File: src/rtl/mem_stage_if.sv
// mem_stage_if: data-memory req/ack bus between the MEM stage and data memory.
// master = MEM stage (drives req/we/addr/wdata/be), slave = memory (ack, rdata).
interface mem_stage_if #(
  parameter int WORD_SIZE = 32,
  parameter int ADDR_SIZE = 10
);
  logic                 dmem_req;
  logic                 dmem_we;
  logic [ADDR_SIZE-1:0] dmem_addr;
  logic [WORD_SIZE-1:0] dmem_wdata;
  logic [3:0]           dmem_be;
  logic                 dmem_ack;
  logic [WORD_SIZE-1:0] dmem_rdata;

  modport master (
    output dmem_req,
    output dmem_we,
    output dmem_addr,
    output dmem_wdata,
    output dmem_be,
    input  dmem_ack,
    input  dmem_rdata
  );

  modport slave (
    input  dmem_req,
    input  dmem_we,
    input  dmem_addr,
    input  dmem_wdata,
    input  dmem_be,
    output dmem_ack,
    output dmem_rdata
  );
endinterface

File: src/rtl/mem_stage.sv
// mem_stage: pipeline MEM stage; captures EX results, runs loads/stores on a
// req/ack data-memory bus, aligns/extends load data and strobes write-back.
// Ports: clk, rst_n (async, active low); ex_* capture bundle with
// ex_valid/ex_ready; dmem (mem_stage_if.master) memory bus; mem_fwd_* forward
// value to EX; load_pending for the hazard unit; wb_* write-back strobe/data.
// Option: MISALIGN_TRAP_EN adds a misalign output and suppresses misaligned
// accesses; without it, halfword/word offsets are forced aligned.
module mem_stage #(
  parameter int WORD_SIZE = 32,
  parameter int NUM_REGS  = 32,
  parameter int NUM_WORDS = 1024,
  parameter int REG_SEL   = $clog2(NUM_REGS),
  parameter int ADDR_SIZE = $clog2(NUM_WORDS)
) (
  input  logic                 clk,
  input  logic                 rst_n,
  input  logic                 ex_valid,
  output logic                 ex_ready,
  input  logic [WORD_SIZE-1:0] ex_result,
  input  logic [WORD_SIZE-1:0] ex_write_data,
  input  logic [REG_SEL-1:0]   ex_rd,
  input  logic                 ex_mem_read,
  input  logic                 ex_mem_write,
  input  logic                 ex_reg_write,
  input  logic [2:0]           ex_funct3,
  mem_stage_if.master          dmem,
  output logic [WORD_SIZE-1:0] mem_fwd_data,
  output logic [REG_SEL-1:0]   mem_fwd_rd,
  output logic                 mem_fwd_valid,
  output logic                 load_pending,
`ifdef MISALIGN_TRAP_EN
  output logic                 misalign,
`endif
  output logic                 wb_valid,
  output logic                 wb_reg_write,
  output logic [REG_SEL-1:0]   wb_rd,
  output logic [WORD_SIZE-1:0] wb_data
);

  localparam logic [0:0] IDLE = 1'b0;
  localparam logic [0:0] REQ  = 1'b1;

  logic [0:0] state;

  logic       accept;
  logic       is_mem;
  logic       issue;
  logic       is_load;
  logic [1:0] a;

  logic                 st_b;
  logic                 st_h;
  logic [1:0]           off;
  logic [3:0]           be_n;
  logic [WORD_SIZE-1:0] wdata_n;

  logic                 cap_load;
  logic                 cap_reg_write;
  logic [2:0]           cap_funct3;
  logic [1:0]           cap_off;

  logic                 ld_b;
  logic                 ld_h;
  logic                 ld_sext;
  logic [7:0]           ld_byte;
  logic [15:0]          ld_half;
  logic [WORD_SIZE-1:0] ld_data;

  assign ex_ready = (state == IDLE);
  assign accept   = ex_valid && ex_ready;
  assign is_mem   = ex_mem_read || ex_mem_write;
  assign is_load  = ex_mem_read && !ex_mem_write;
  assign a        = ex_result[1:0];

`ifdef MISALIGN_TRAP_EN
  logic mis;

  always_comb begin
    mis = 1'b0;
    if (is_mem) begin
      unique case (ex_funct3[1:0])
        2'b01:   mis = a[0];
        2'b10:   mis = (a != 2'b00);
        default: mis = 1'b0;
      endcase
    end
  end

  assign issue = is_mem && !mis;
`else
  assign issue = is_mem;
`endif

  // Byte lanes and replicated store data; the offset is also kept
  // so the load path can pick the same lane when ack returns.
  always_comb begin
    st_b    = (ex_funct3[1:0] == 2'b00);
    st_h    = (ex_funct3[1:0] == 2'b01);
    off     = 2'b00;
    be_n    = 4'b1111;
    wdata_n = ex_write_data;
    unique case (1'b1)
      st_b: begin
        off     = a;
        be_n    = 4'b0001 << a;
        wdata_n = {(WORD_SIZE/8){ex_write_data[7:0]}};
      end
      st_h: begin
        off     = {a[1], 1'b0};
        be_n    = 4'b0011 << {a[1], 1'b0};
        wdata_n = {(WORD_SIZE/16){ex_write_data[15:0]}};
      end
      default: ;
    endcase
  end

  assign ld_byte = dmem.dmem_rdata[{cap_off, 3'b000} +: 8];
  assign ld_half = dmem.dmem_rdata[{cap_off[1], 4'b0000} +: 16];
  assign ld_sext = !cap_funct3[2];

  always_comb begin
    ld_b    = (cap_funct3[1:0] == 2'b00);
    ld_h    = (cap_funct3[1:0] == 2'b01);
    ld_data = dmem.dmem_rdata;
    unique case (1'b1)
      ld_b: ld_data = {{(WORD_SIZE-8){ld_sext & ld_byte[7]}},
                       ld_byte};
      ld_h: ld_data = {{(WORD_SIZE-16){ld_sext & ld_half[15]}},
                       ld_half};
      default: ;
    endcase
  end

  always_ff @(posedge clk or negedge rst_n) begin
    if (!rst_n) begin
      state           <= IDLE;
      dmem.dmem_req   <= 1'b0;
      dmem.dmem_we    <= 1'b0;
      dmem.dmem_addr  <= '0;
      dmem.dmem_wdata <= '0;
      dmem.dmem_be    <= '0;
      cap_load        <= 1'b0;
      cap_reg_write   <= 1'b0;
      cap_funct3      <= '0;
      cap_off         <= '0;
      mem_fwd_data    <= '0;
      mem_fwd_rd      <= '0;
      mem_fwd_valid   <= 1'b0;
      load_pending    <= 1'b0;
`ifdef MISALIGN_TRAP_EN
      misalign        <= 1'b0;
`endif
      wb_valid        <= 1'b0;
      wb_reg_write    <= 1'b0;
      wb_rd           <= '0;
      wb_data         <= '0;
    end else begin
      wb_valid <= 1'b0;
`ifdef MISALIGN_TRAP_EN
      misalign <= 1'b0;
`endif
      if (state == IDLE) begin
        if (accept) begin
          cap_load      <= is_load;
          cap_reg_write <= ex_reg_write;
          cap_funct3    <= ex_funct3;
          cap_off       <= off;
          mem_fwd_data  <= ex_result;
          mem_fwd_rd    <= ex_rd;
          mem_fwd_valid <= ex_reg_write && !ex_mem_read;
          if (issue) begin
            state           <= REQ;
            dmem.dmem_req   <= 1'b1;
            dmem.dmem_we    <= ex_mem_write;
            dmem.dmem_addr  <= ex_result[ADDR_SIZE+1:2];
            dmem.dmem_wdata <= wdata_n;
            dmem.dmem_be    <= be_n;
            load_pending    <= is_load;
          end else begin
            // ALU op, or a trapped access: retire next cycle
            // without touching memory or the register file.
            wb_valid     <= 1'b1;
            wb_reg_write <= ex_reg_write && !is_mem;
            wb_rd        <= ex_rd;
            wb_data      <= ex_result;
`ifdef MISALIGN_TRAP_EN
            misalign     <= mis;
`endif
          end
        end else begin
          mem_fwd_valid <= 1'b0;
        end
      end else begin
        if (dmem.dmem_ack) begin
          state         <= IDLE;
          dmem.dmem_req <= 1'b0;
          load_pending  <= 1'b0;
          wb_valid      <= 1'b1;
          wb_reg_write  <= cap_reg_write && cap_load;
          wb_rd         <= mem_fwd_rd;
          wb_data       <= cap_load ? ld_data : mem_fwd_data;
        end
      end
    end
  end

endmodule
File: src/flat_wrapper.sv
// flat-port wrapper written by rule: the top's interface ports become plain ports
module mem_stage_flat 
#(
  parameter int WORD_SIZE = 32,
  parameter int NUM_REGS  = 32,
  parameter int NUM_WORDS = 1024,
  parameter int REG_SEL   = $clog2(NUM_REGS),
  parameter int ADDR_SIZE = $clog2(NUM_WORDS)
)
  (clk, rst_n, ex_valid, ex_ready, ex_result, ex_write_data, ex_rd, ex_mem_read, ex_mem_write, ex_reg_write, ex_funct3, mem_fwd_data, mem_fwd_rd, mem_fwd_valid, load_pending, wb_valid, wb_reg_write, wb_rd, wb_data, dmem_dmem_req, dmem_dmem_we, dmem_dmem_addr, dmem_dmem_wdata, dmem_dmem_be, dmem_dmem_ack, dmem_dmem_rdata);
  mem_stage_if #(.WORD_SIZE(WORD_SIZE), .ADDR_SIZE(ADDR_SIZE)) dmem_i ();
  input  logic clk;
  input  logic rst_n;
  input  logic ex_valid;
  output logic ex_ready;
  input  logic [WORD_SIZE-1:0] ex_result;
  input  logic [WORD_SIZE-1:0] ex_write_data;
  input  logic [REG_SEL-1:0] ex_rd;
  input  logic ex_mem_read;
  input  logic ex_mem_write;
  input  logic ex_reg_write;
  input  logic [2:0] ex_funct3;
  output logic [WORD_SIZE-1:0] mem_fwd_data;
  output logic [REG_SEL-1:0] mem_fwd_rd;
  output logic mem_fwd_valid;
  output logic load_pending;
  output logic wb_valid;
  output logic wb_reg_write;
  output logic [REG_SEL-1:0] wb_rd;
  output logic [WORD_SIZE-1:0] wb_data;
  output wire logic [$bits(dmem_i.dmem_req)-1:0] dmem_dmem_req;
  output wire logic [$bits(dmem_i.dmem_we)-1:0] dmem_dmem_we;
  output wire logic [$bits(dmem_i.dmem_addr)-1:0] dmem_dmem_addr;
  output wire logic [$bits(dmem_i.dmem_wdata)-1:0] dmem_dmem_wdata;
  output wire logic [$bits(dmem_i.dmem_be)-1:0] dmem_dmem_be;
  input wire logic [$bits(dmem_i.dmem_ack)-1:0] dmem_dmem_ack;
  input wire logic [$bits(dmem_i.dmem_rdata)-1:0] dmem_dmem_rdata;
  assign dmem_dmem_req = dmem_i.dmem_req;
  assign dmem_dmem_we = dmem_i.dmem_we;
  assign dmem_dmem_addr = dmem_i.dmem_addr;
  assign dmem_dmem_wdata = dmem_i.dmem_wdata;
  assign dmem_dmem_be = dmem_i.dmem_be;
  assign dmem_i.dmem_ack = dmem_dmem_ack;
  assign dmem_i.dmem_rdata = dmem_dmem_rdata;
  mem_stage #(.WORD_SIZE(WORD_SIZE), .NUM_REGS(NUM_REGS), .NUM_WORDS(NUM_WORDS), .REG_SEL(REG_SEL), .ADDR_SIZE(ADDR_SIZE)) u_core (.clk(clk), .rst_n(rst_n), .ex_valid(ex_valid), .ex_ready(ex_ready), .ex_result(ex_result), .ex_write_data(ex_write_data), .ex_rd(ex_rd), .ex_mem_read(ex_mem_read), .ex_mem_write(ex_mem_write), .ex_reg_write(ex_reg_write), .ex_funct3(ex_funct3), .dmem(dmem_i), .mem_fwd_data(mem_fwd_data), .mem_fwd_rd(mem_fwd_rd), .mem_fwd_valid(mem_fwd_valid), .load_pending(load_pending), .wb_valid(wb_valid), .wb_reg_write(wb_reg_write), .wb_rd(wb_rd), .wb_data(wb_data));
endmodule
File: config.mk
export PLATFORM = asap7
export DESIGN_NAME = mem_stage_flat
export DESIGN_NICKNAME = d
export VERILOG_FILES = /design/src/rtl/mem_stage_if.sv /design/src/rtl/mem_stage.sv /design/src/flat_wrapper.sv
export SDC_FILE = /design/constraint.sdc
export NUM_CORES = 1
export LEC_CHECK = 0
export BUFFER_PORTS_ARGS = -buffer_cell BUFx2_ASAP7_75t_R
export CORE_AREA = 1 1 18 18.2
export CORNER = WC
export DETAILED_ROUTE_END_ITERATION = 10
export DIE_AREA = 0 0 19 19.2
export GPL_TIMING_DRIVEN = 1
export MAX_ROUTING_LAYER = M5
export PLACE_DENSITY = 0.7
export SLEW_MARGIN = 10
export SYNTH_ARGS = -nofsm -noshare
export SYNTH_HDL_FRONTEND = slang
export SYNTH_SLANG_ARGS = --single-unit
File: constraint.sdc
# times in ps, capacitances in fF
create_clock -name clk -period 810 [get_ports clk]
set_clock_uncertainty 15 [all_clocks]
set_input_delay 121.5 -clock clk [delete_from_list [all_inputs] [get_ports clk]]
set_output_delay 121.5 -clock clk [all_outputs]
set_load 5 [all_outputs]
==> results of run 1 <==
[registers in the layout, summed over array words and instances (netlist names)]
signal / flops
u_core.dmem.dmem_be: 4
u_core.load_pending: 1
u_core.cap_funct3: 3
u_core.dmem.dmem_req: 1
u_core.cap_reg_write: 1
u_core.cap_off: 2
u_core.wb_valid: 1
u_core.cap_load: 1
u_core.wb_reg_write: 1
u_core.state: 1
u_core.dmem.dmem_addr: 10
u_core.wb_rd: 5
u_core.dmem.dmem_wdata: 32
u_core.mem_fwd_rd: 5
u_core.mem_fwd_data: 32
u_core.mem_fwd_valid: 1
u_core.dmem.dmem_we: 1
u_core.wb_data: 32
[path summary, 6_finish.rpt]
path / slack [ps] / cells past startpoint / startpoint / to
worst max-delay path: 89 / 5 / u_core.state / u_core.wb_reg_write
worst min-delay path: 13 / 2 / ex_funct3[2] / u_core.cap_funct3[2]
worst min register to register: 69 / 1 / u_core.dmem.dmem_wdata[20] / u_core.dmem.dmem_wdata[20]
max in group asynchronous: 556 / 3 / rst_n / u_core.dmem.dmem_addr[9]
worst max register to register: 89 / 5 / u_core.state / u_core.wb_reg_write
min in group asynchronous: 17 / 2 / rst_n / u_core.mem_fwd_data[19]
[cell type report]
| type | count | area, um^2 |
|---|---|---|
| tie cells | 134 | 5.86 |
| clock buffers | 23 | 4.30 |
| repair buffers | 248 | 18.2 |
| flip-flops and latches | 134 | 50.8 |
| multi-input cells | 488 | 50.8 |
| inverters | 162 | 7.16 |
| fillers | 1621 | 147 |
| well taps | 126 | 3.67 |
| clock inverters | 8 | 0.962 |
[worst max-delay path, delay by kind of cell, from the launching register on]
family | cells | cell delay [ps]
flops | 1 | 146
compound gates | 3 | 268
buf+inv | 2 | 235
[logic make-up (layout without fill, tap and decap cells)]
family | count (synthesis) | in the layout | share of synthesized area [%]
buffers and inverters | 228 | 441 | 10.7
AND/OR/NAND/NOR | 179 | 179 | 13.9
other | 1 | 134 | 0.0384
AO/OA/AOI/OAI | 309 | 309 | 30.8
flip-flops | 134 | 134 | 44.6
[cells in the mapped netlist]
library cell / n / share of area (%)
NAND2x1: 32 / 2.5
INVx1: 159 / 6.1
AO221x1: 46 / 5.9
AND3x1: 69 / 5.3
AO32x1: 1 / 0.10
AO21x1: 112 / 8.6
OR2x2: 11 / 0.85
AOI211x1: 1 / 0.15
OA211x2: 22 / 2.3
OR3x1: 13 / 1.0
OAI21x1: 1 / 0.10
BUFx4f: 2 / 0.20
DFFASRHQNx1: 134 / 45
AOI221x1: 16 / 2.9
NAND2x2: 1 / 0.13
AND4x1: 1 / 0.090
INVx2: 3 / 0.15
AND2x2: 44 / 3.4
TIEHIx1: 1 / 0.038
AOI22x1: 3 / 0.38
NOR2x1: 7 / 0.54
OA21x2: 80 / 7.2
AOI21x1: 17 / 1.7
AO22x2: 1 / 0.13
BUFx3: 7 / 0.54
AND2x4: 1 / 0.13
BUFx2: 57 / 3.7
AO222x2: 9 / 1.4
[through the flow]
stage | util, % | setup WS, ps | power (mW)
after floorplan | - | 352 | 0.413
after global placement | 47.3 | 117 | 0.484
after detailed placement | 47.3 | 107 | 0.485
after CTS | 49.1 | 98.6 | 0.639
after global routing | 49.2 | 64.6 | 0.657
final | 49.2 | 89.5 | 0.637
[per-layer routing]
metal / up-vias / share of wire [%] / global-route usage [%]
M2: 5093 / 37 / 23.6
M6: 0 / 0 / -
M5: 0 / 7.0 / 4.72
M4: 182 / 11 / 2.86
M3: 709 / 46 / 19.6
M1: 3441 / - / -
M7: - / 0 / -
[power by group]
group,switching [mW],internal (mW)
Combinational,0.167,0.104
Sequential,0.0215,0.189
Clock,0.0643,0.0896
Total,0.253,0.383
==> results.toml, run 1 <==
[timing]
min_period_ps = 721
holdWs_ps = 12.9
max_freq_ghz = 1.39
rsz0062_at_grt = "no"
slew_headroom_pct = 16.8
finalSetupViolations = 0
min_period_over_period_pct = 89.0
final.setup.tns_ps = 0
worst_slew_pin_slew_ps = 266
drv_slew = 0
hold_viol_final = 0

[cts]
path_clk_slew_ps = 23
postCtsSetupBuffers = 0
insertion_delay_ps = 124
cts.path.max_buffers = 2
clock-sinks = 134
h-tree-depth = 4
root_buffer = "BUFx4"
cts_resized = 0
cts_tree = "built"
ctsHoldBuffers = 0
numCtsBuffers = 17

[job]
cap_violations = 0

[drt]
m3_length_mm = 1.44
drt-total-wl_mm = 3.13
route.m4.wl_um = 329
detail-route-antenna-nets = 0
dr.first_iter.drc_count = 222
firstDrtPassIters = 4
dr_total_vias = 9425
wl_m2_mm = 1.15
routed_via_density = 7.12
route.detailed.drc = 0
wire_per_inst_um = 2.37

[place]
gp_congestion = 0.637
hpwl_mm = 2.34
dp_cells = 1291
portBuffers = 237
placed_cell_area_um2 = 136

[synth]
synth-seq-cells = 134
avgSynthCellArea_um2 = 0.134
yosysWarnings = 1
synth_cell_types = 28
syn_area_um2 = 114
ys_seq_area_share_pct = 44.6
synthCells = 851

[floorplan]
die-width_um = 19
core_area_um2 = 288
dieArea_um2 = 365
start_util_pct = 39.5
dieHeight_um = 19.2
io-pin-count = 238
std_cell_rows = 63

[critical_path]
crit_fanout = 38
crit_top_cell = "INVx2"
critPathSlowestCell = "DFFASRHQNx1"
arrival_ps = 792
crit_type = "flop to flop"
crit_chain = "INVx2 -> AOI22x1 -> INVx2 -> OA211x2 -> AOI21x1"
startpoint_type = "flop"
critPathCaptureType = "flop"
cp_slowest_stage_delay_ps = 146
crit_required_ps = 882

[pwr]
power_density_mw_per_mm2 = 4490
vdd_ir_drop_max_v = 0.00166
p_leak_nw = 1310

[global_routing]
grt_first_pass_wirelength_mm = 4.70
grt.total_usage_pct = 13.4
grt_overflow = 0
grt_pass1_vias = 8457
grt_max_degree = 83

[min_path]
hold_path_class = "input port to flop"

[final_layout]
drive_above_1_share_pct = 37.8
nNetsFinal = 1296
final_area_um2 = 142
synthToLayoutAreaGrowth_pct = 24.6
antenna_cells = 0
final_common_cell = "BUFx2"
fin_cells = 1323
final_cell_mix = "BUFx2, INVx1, DFFASRHQNx1, TIEHIx1, AO21x1"

[outcome]
status = "finished, final reports clean"
(Power assumes the default switching activity.)
==> run 2: changes to the inputs <==
--- a/config.mk
+++ b/config.mk
@@ -8,6 +8,7 @@
 export BUFFER_PORTS_ARGS = -buffer_cell BUFx2_ASAP7_75t_R
 export CORE_AREA = 1 1 18 18.2
 export CORNER = WC
+export CTS_BUF_LIST = BUFx4_ASAP7_75t_R BUFx8_ASAP7_75t_R
 export DETAILED_ROUTE_END_ITERATION = 10
 export DIE_AREA = 0 0 19 19.2
 export GPL_TIMING_DRIVEN = 1
==> run 2 against run 1 <==
Maximum frequency fell by 0.12%. Critical endpoint unchanged. Via count barely moved. Clock power is 17% lower. Final area down 0.60%. Worst hold slack better by 7.1 ps. Wire length hardly changed. Highest routed layer unchanged. Power down 4.2%. Combinational power hardly changed. Non-clock buffer count is the same.
==> results.toml, run 2 (synthesis gave the netlist of run 1 again) <==
[final_layout]
antenna_cells = 0
synthToLayoutAreaGrowth_pct = 23.9
final_cell_mix = "BUFx2, INVx1, DFFASRHQNx1, TIEHIx1, AO21x1"
final_common_cell = "BUFx2"
nNetsFinal = 1296
reg_top3 = "u_core.dmem.dmem_wdata: 32 flops, u_core.mem_fwd_data: 32 flops, u_core.wb_data: 32 flops"
fill_cells = 1622
drive_above_1_share_pct = 37.8

[cts]
cts.path.max_buffers = 2
root_buffer = "BUFx4"
cts_tree = "built"
numCtsBuffers = 17
clock-sinks = 134
cts_resized = 0
h-tree-depth = 4
path_clk_slew_ps = 25
insertion_delay_ps = 116

[timing]
finalSetupViolations = 0
min_period_ps = 721
worst_slew_pin_slew_ps = 271
hold_viol_final = 0
drv_slew = 0
setup_slack_ps = 88.6
rsz0062_at_grt = "no"
slew_headroom_pct = 15.4
min_period_over_period_pct = 89.1
max_freq_ghz = 1.39
final.setup.tns_ps = 0

[global_routing]
grt_max_degree = 83
grt_pass1_vias = 8443
grt_first_pass_wirelength_mm = 4.70
grt.total_usage_pct = 13.4
grt_overflow = 0

[pwr]
switching_share_pct = 41.0
power_density_mw_per_mm2 = 4330
vdd_ir_drop_max_v = 0.00143
power_frac_clock_pct = 20.9
power_switching_uw = 250
pwr-share-seq_pct = 34.5
intPower_uw = 359
power_frac_comb_pct = 44.5
p_leak_nw = 1290

[critical_path]
startpoint_type = "flop"
crit_required_ps = 875
arrival_ps = 786
crit_type = "flop to flop"
critPathCaptureType = "flop"
crit_fanout = 38

[floorplan]
io-pin-count = 238
dieHeight_um = 19.2
dieArea_um2 = 365
core_area_um2 = 288
die-width_um = 19
start_util_pct = 39.5
std_cell_rows = 63

[place]
gp_congestion = 0.637
place_ws_ps = 107
hpwl_mm = 2.34
portBuffers = 237

[drt]
drt-total-wl_mm = 3.13
dr_total_vias = 9430
routed_via_density = 7.13
wl_m2_mm = 1.15
m3_length_mm = 1.44
dr.first_iter.drc_count = 273
wire_per_inst_um = 2.37
firstDrtPassIters = 5
detail-route-antenna-nets = 0
route.m4.wl_um = 324
route.detailed.drc = 0

[min_path]
hold_path_class = "input port to flop"

[job]
cap_violations = 0

[outcome]
status = "finished, final reports clean"
## run 2: worst paths after layout
kind                                            startpoint                          to  slack, ps  cells after the start
worst max-delay path                          u_core.state         u_core.wb_reg_write         89                      5
worst min-delay path                          ex_funct3[2]        u_core.cap_funct3[2]         20                      2
worst max register to register                u_core.state         u_core.wb_reg_write         89                      5
worst min register to register  u_core.dmem.dmem_wdata[20]  u_core.dmem.dmem_wdata[20]         69                      1
max in group asynchronous                            rst_n    u_core.dmem.dmem_addr[9]        553                      3
min in group asynchronous                            rst_n     u_core.mem_fwd_data[19]         22                      2
## run 2: metrics by stage
stage                     power (mW)  area, um^2  utilization (%)  hold WS [ps]  cells
after floorplan                0.413         120                -          65.3    984
after global placement         0.484         136             47.3          68.0   1291
after detailed placement       0.485         136             47.3          68.9   1291
after CTS                      0.612         141             48.9          8.85   1322
after global routing           0.630         141             48.9          10.8   1323
final                          0.610         141             48.9          20.0   1323
## run 2: area by class of cell
cell class / instances / area [um^2] / area share [%]
multi-input combinational: 488 / 50.8 / 36.1
sequential: 134 / 50.8 / 36.0
timing repair buffer: 248 / 18.2 / 12.9
inverter: 162 / 7.16 / 5.08
tie: 134 / 5.86 / 4.16
tap: 126 / 3.67 / 2.61
clock buffer: 20 / 3.28 / 2.33
clock inverter: 11 / 1.14 / 0.807
## run 2: power by group through the flow
| stage | Combinational [mW] | Sequential (mW) | Clock [mW] |
|---|---|---|---|
| after global placement | 0.270 | 0.213 | 0 |
| after floorplan | 0.205 | 0.208 | 0 |
| after detailed placement | 0.272 | 0.213 | 0 |
| after CTS | 0.272 | 0.211 | 0.129 |
| after global routing | 0.283 | 0.213 | 0.134 |
| final | 0.272 | 0.211 | 0.128 |
## run 2: worst max-delay path, stage by stage, from the launching register on
cell         delay (ps)
DFFASRHQNx1         146
INVx2                97
AOI22x1             134
INVx2               139
OA211x2             113
AOI21x1              21
## run 2: per-layer routing
| layer | vias up | global-route usage (%) | share of wire [%] |
|---|---|---|---|
| M1 | 3441 | - | - |
| M2 | 5086 | 23.6 | 37 |
| M3 | 713 | 19.6 | 46 |
| M4 | 190 | 2.87 | 10 |
| M5 | 0 | 4.79 | 7.1 |
| M6 | 0 | - | 0 |
| M7 | - | - | 0 |
## run 2: timing repair
item | 4_1_cts | 5_1_grt
hold buffers | 0 | 1
setup buffers | 0 | 0
hold endpoints to repair | 0 | 3
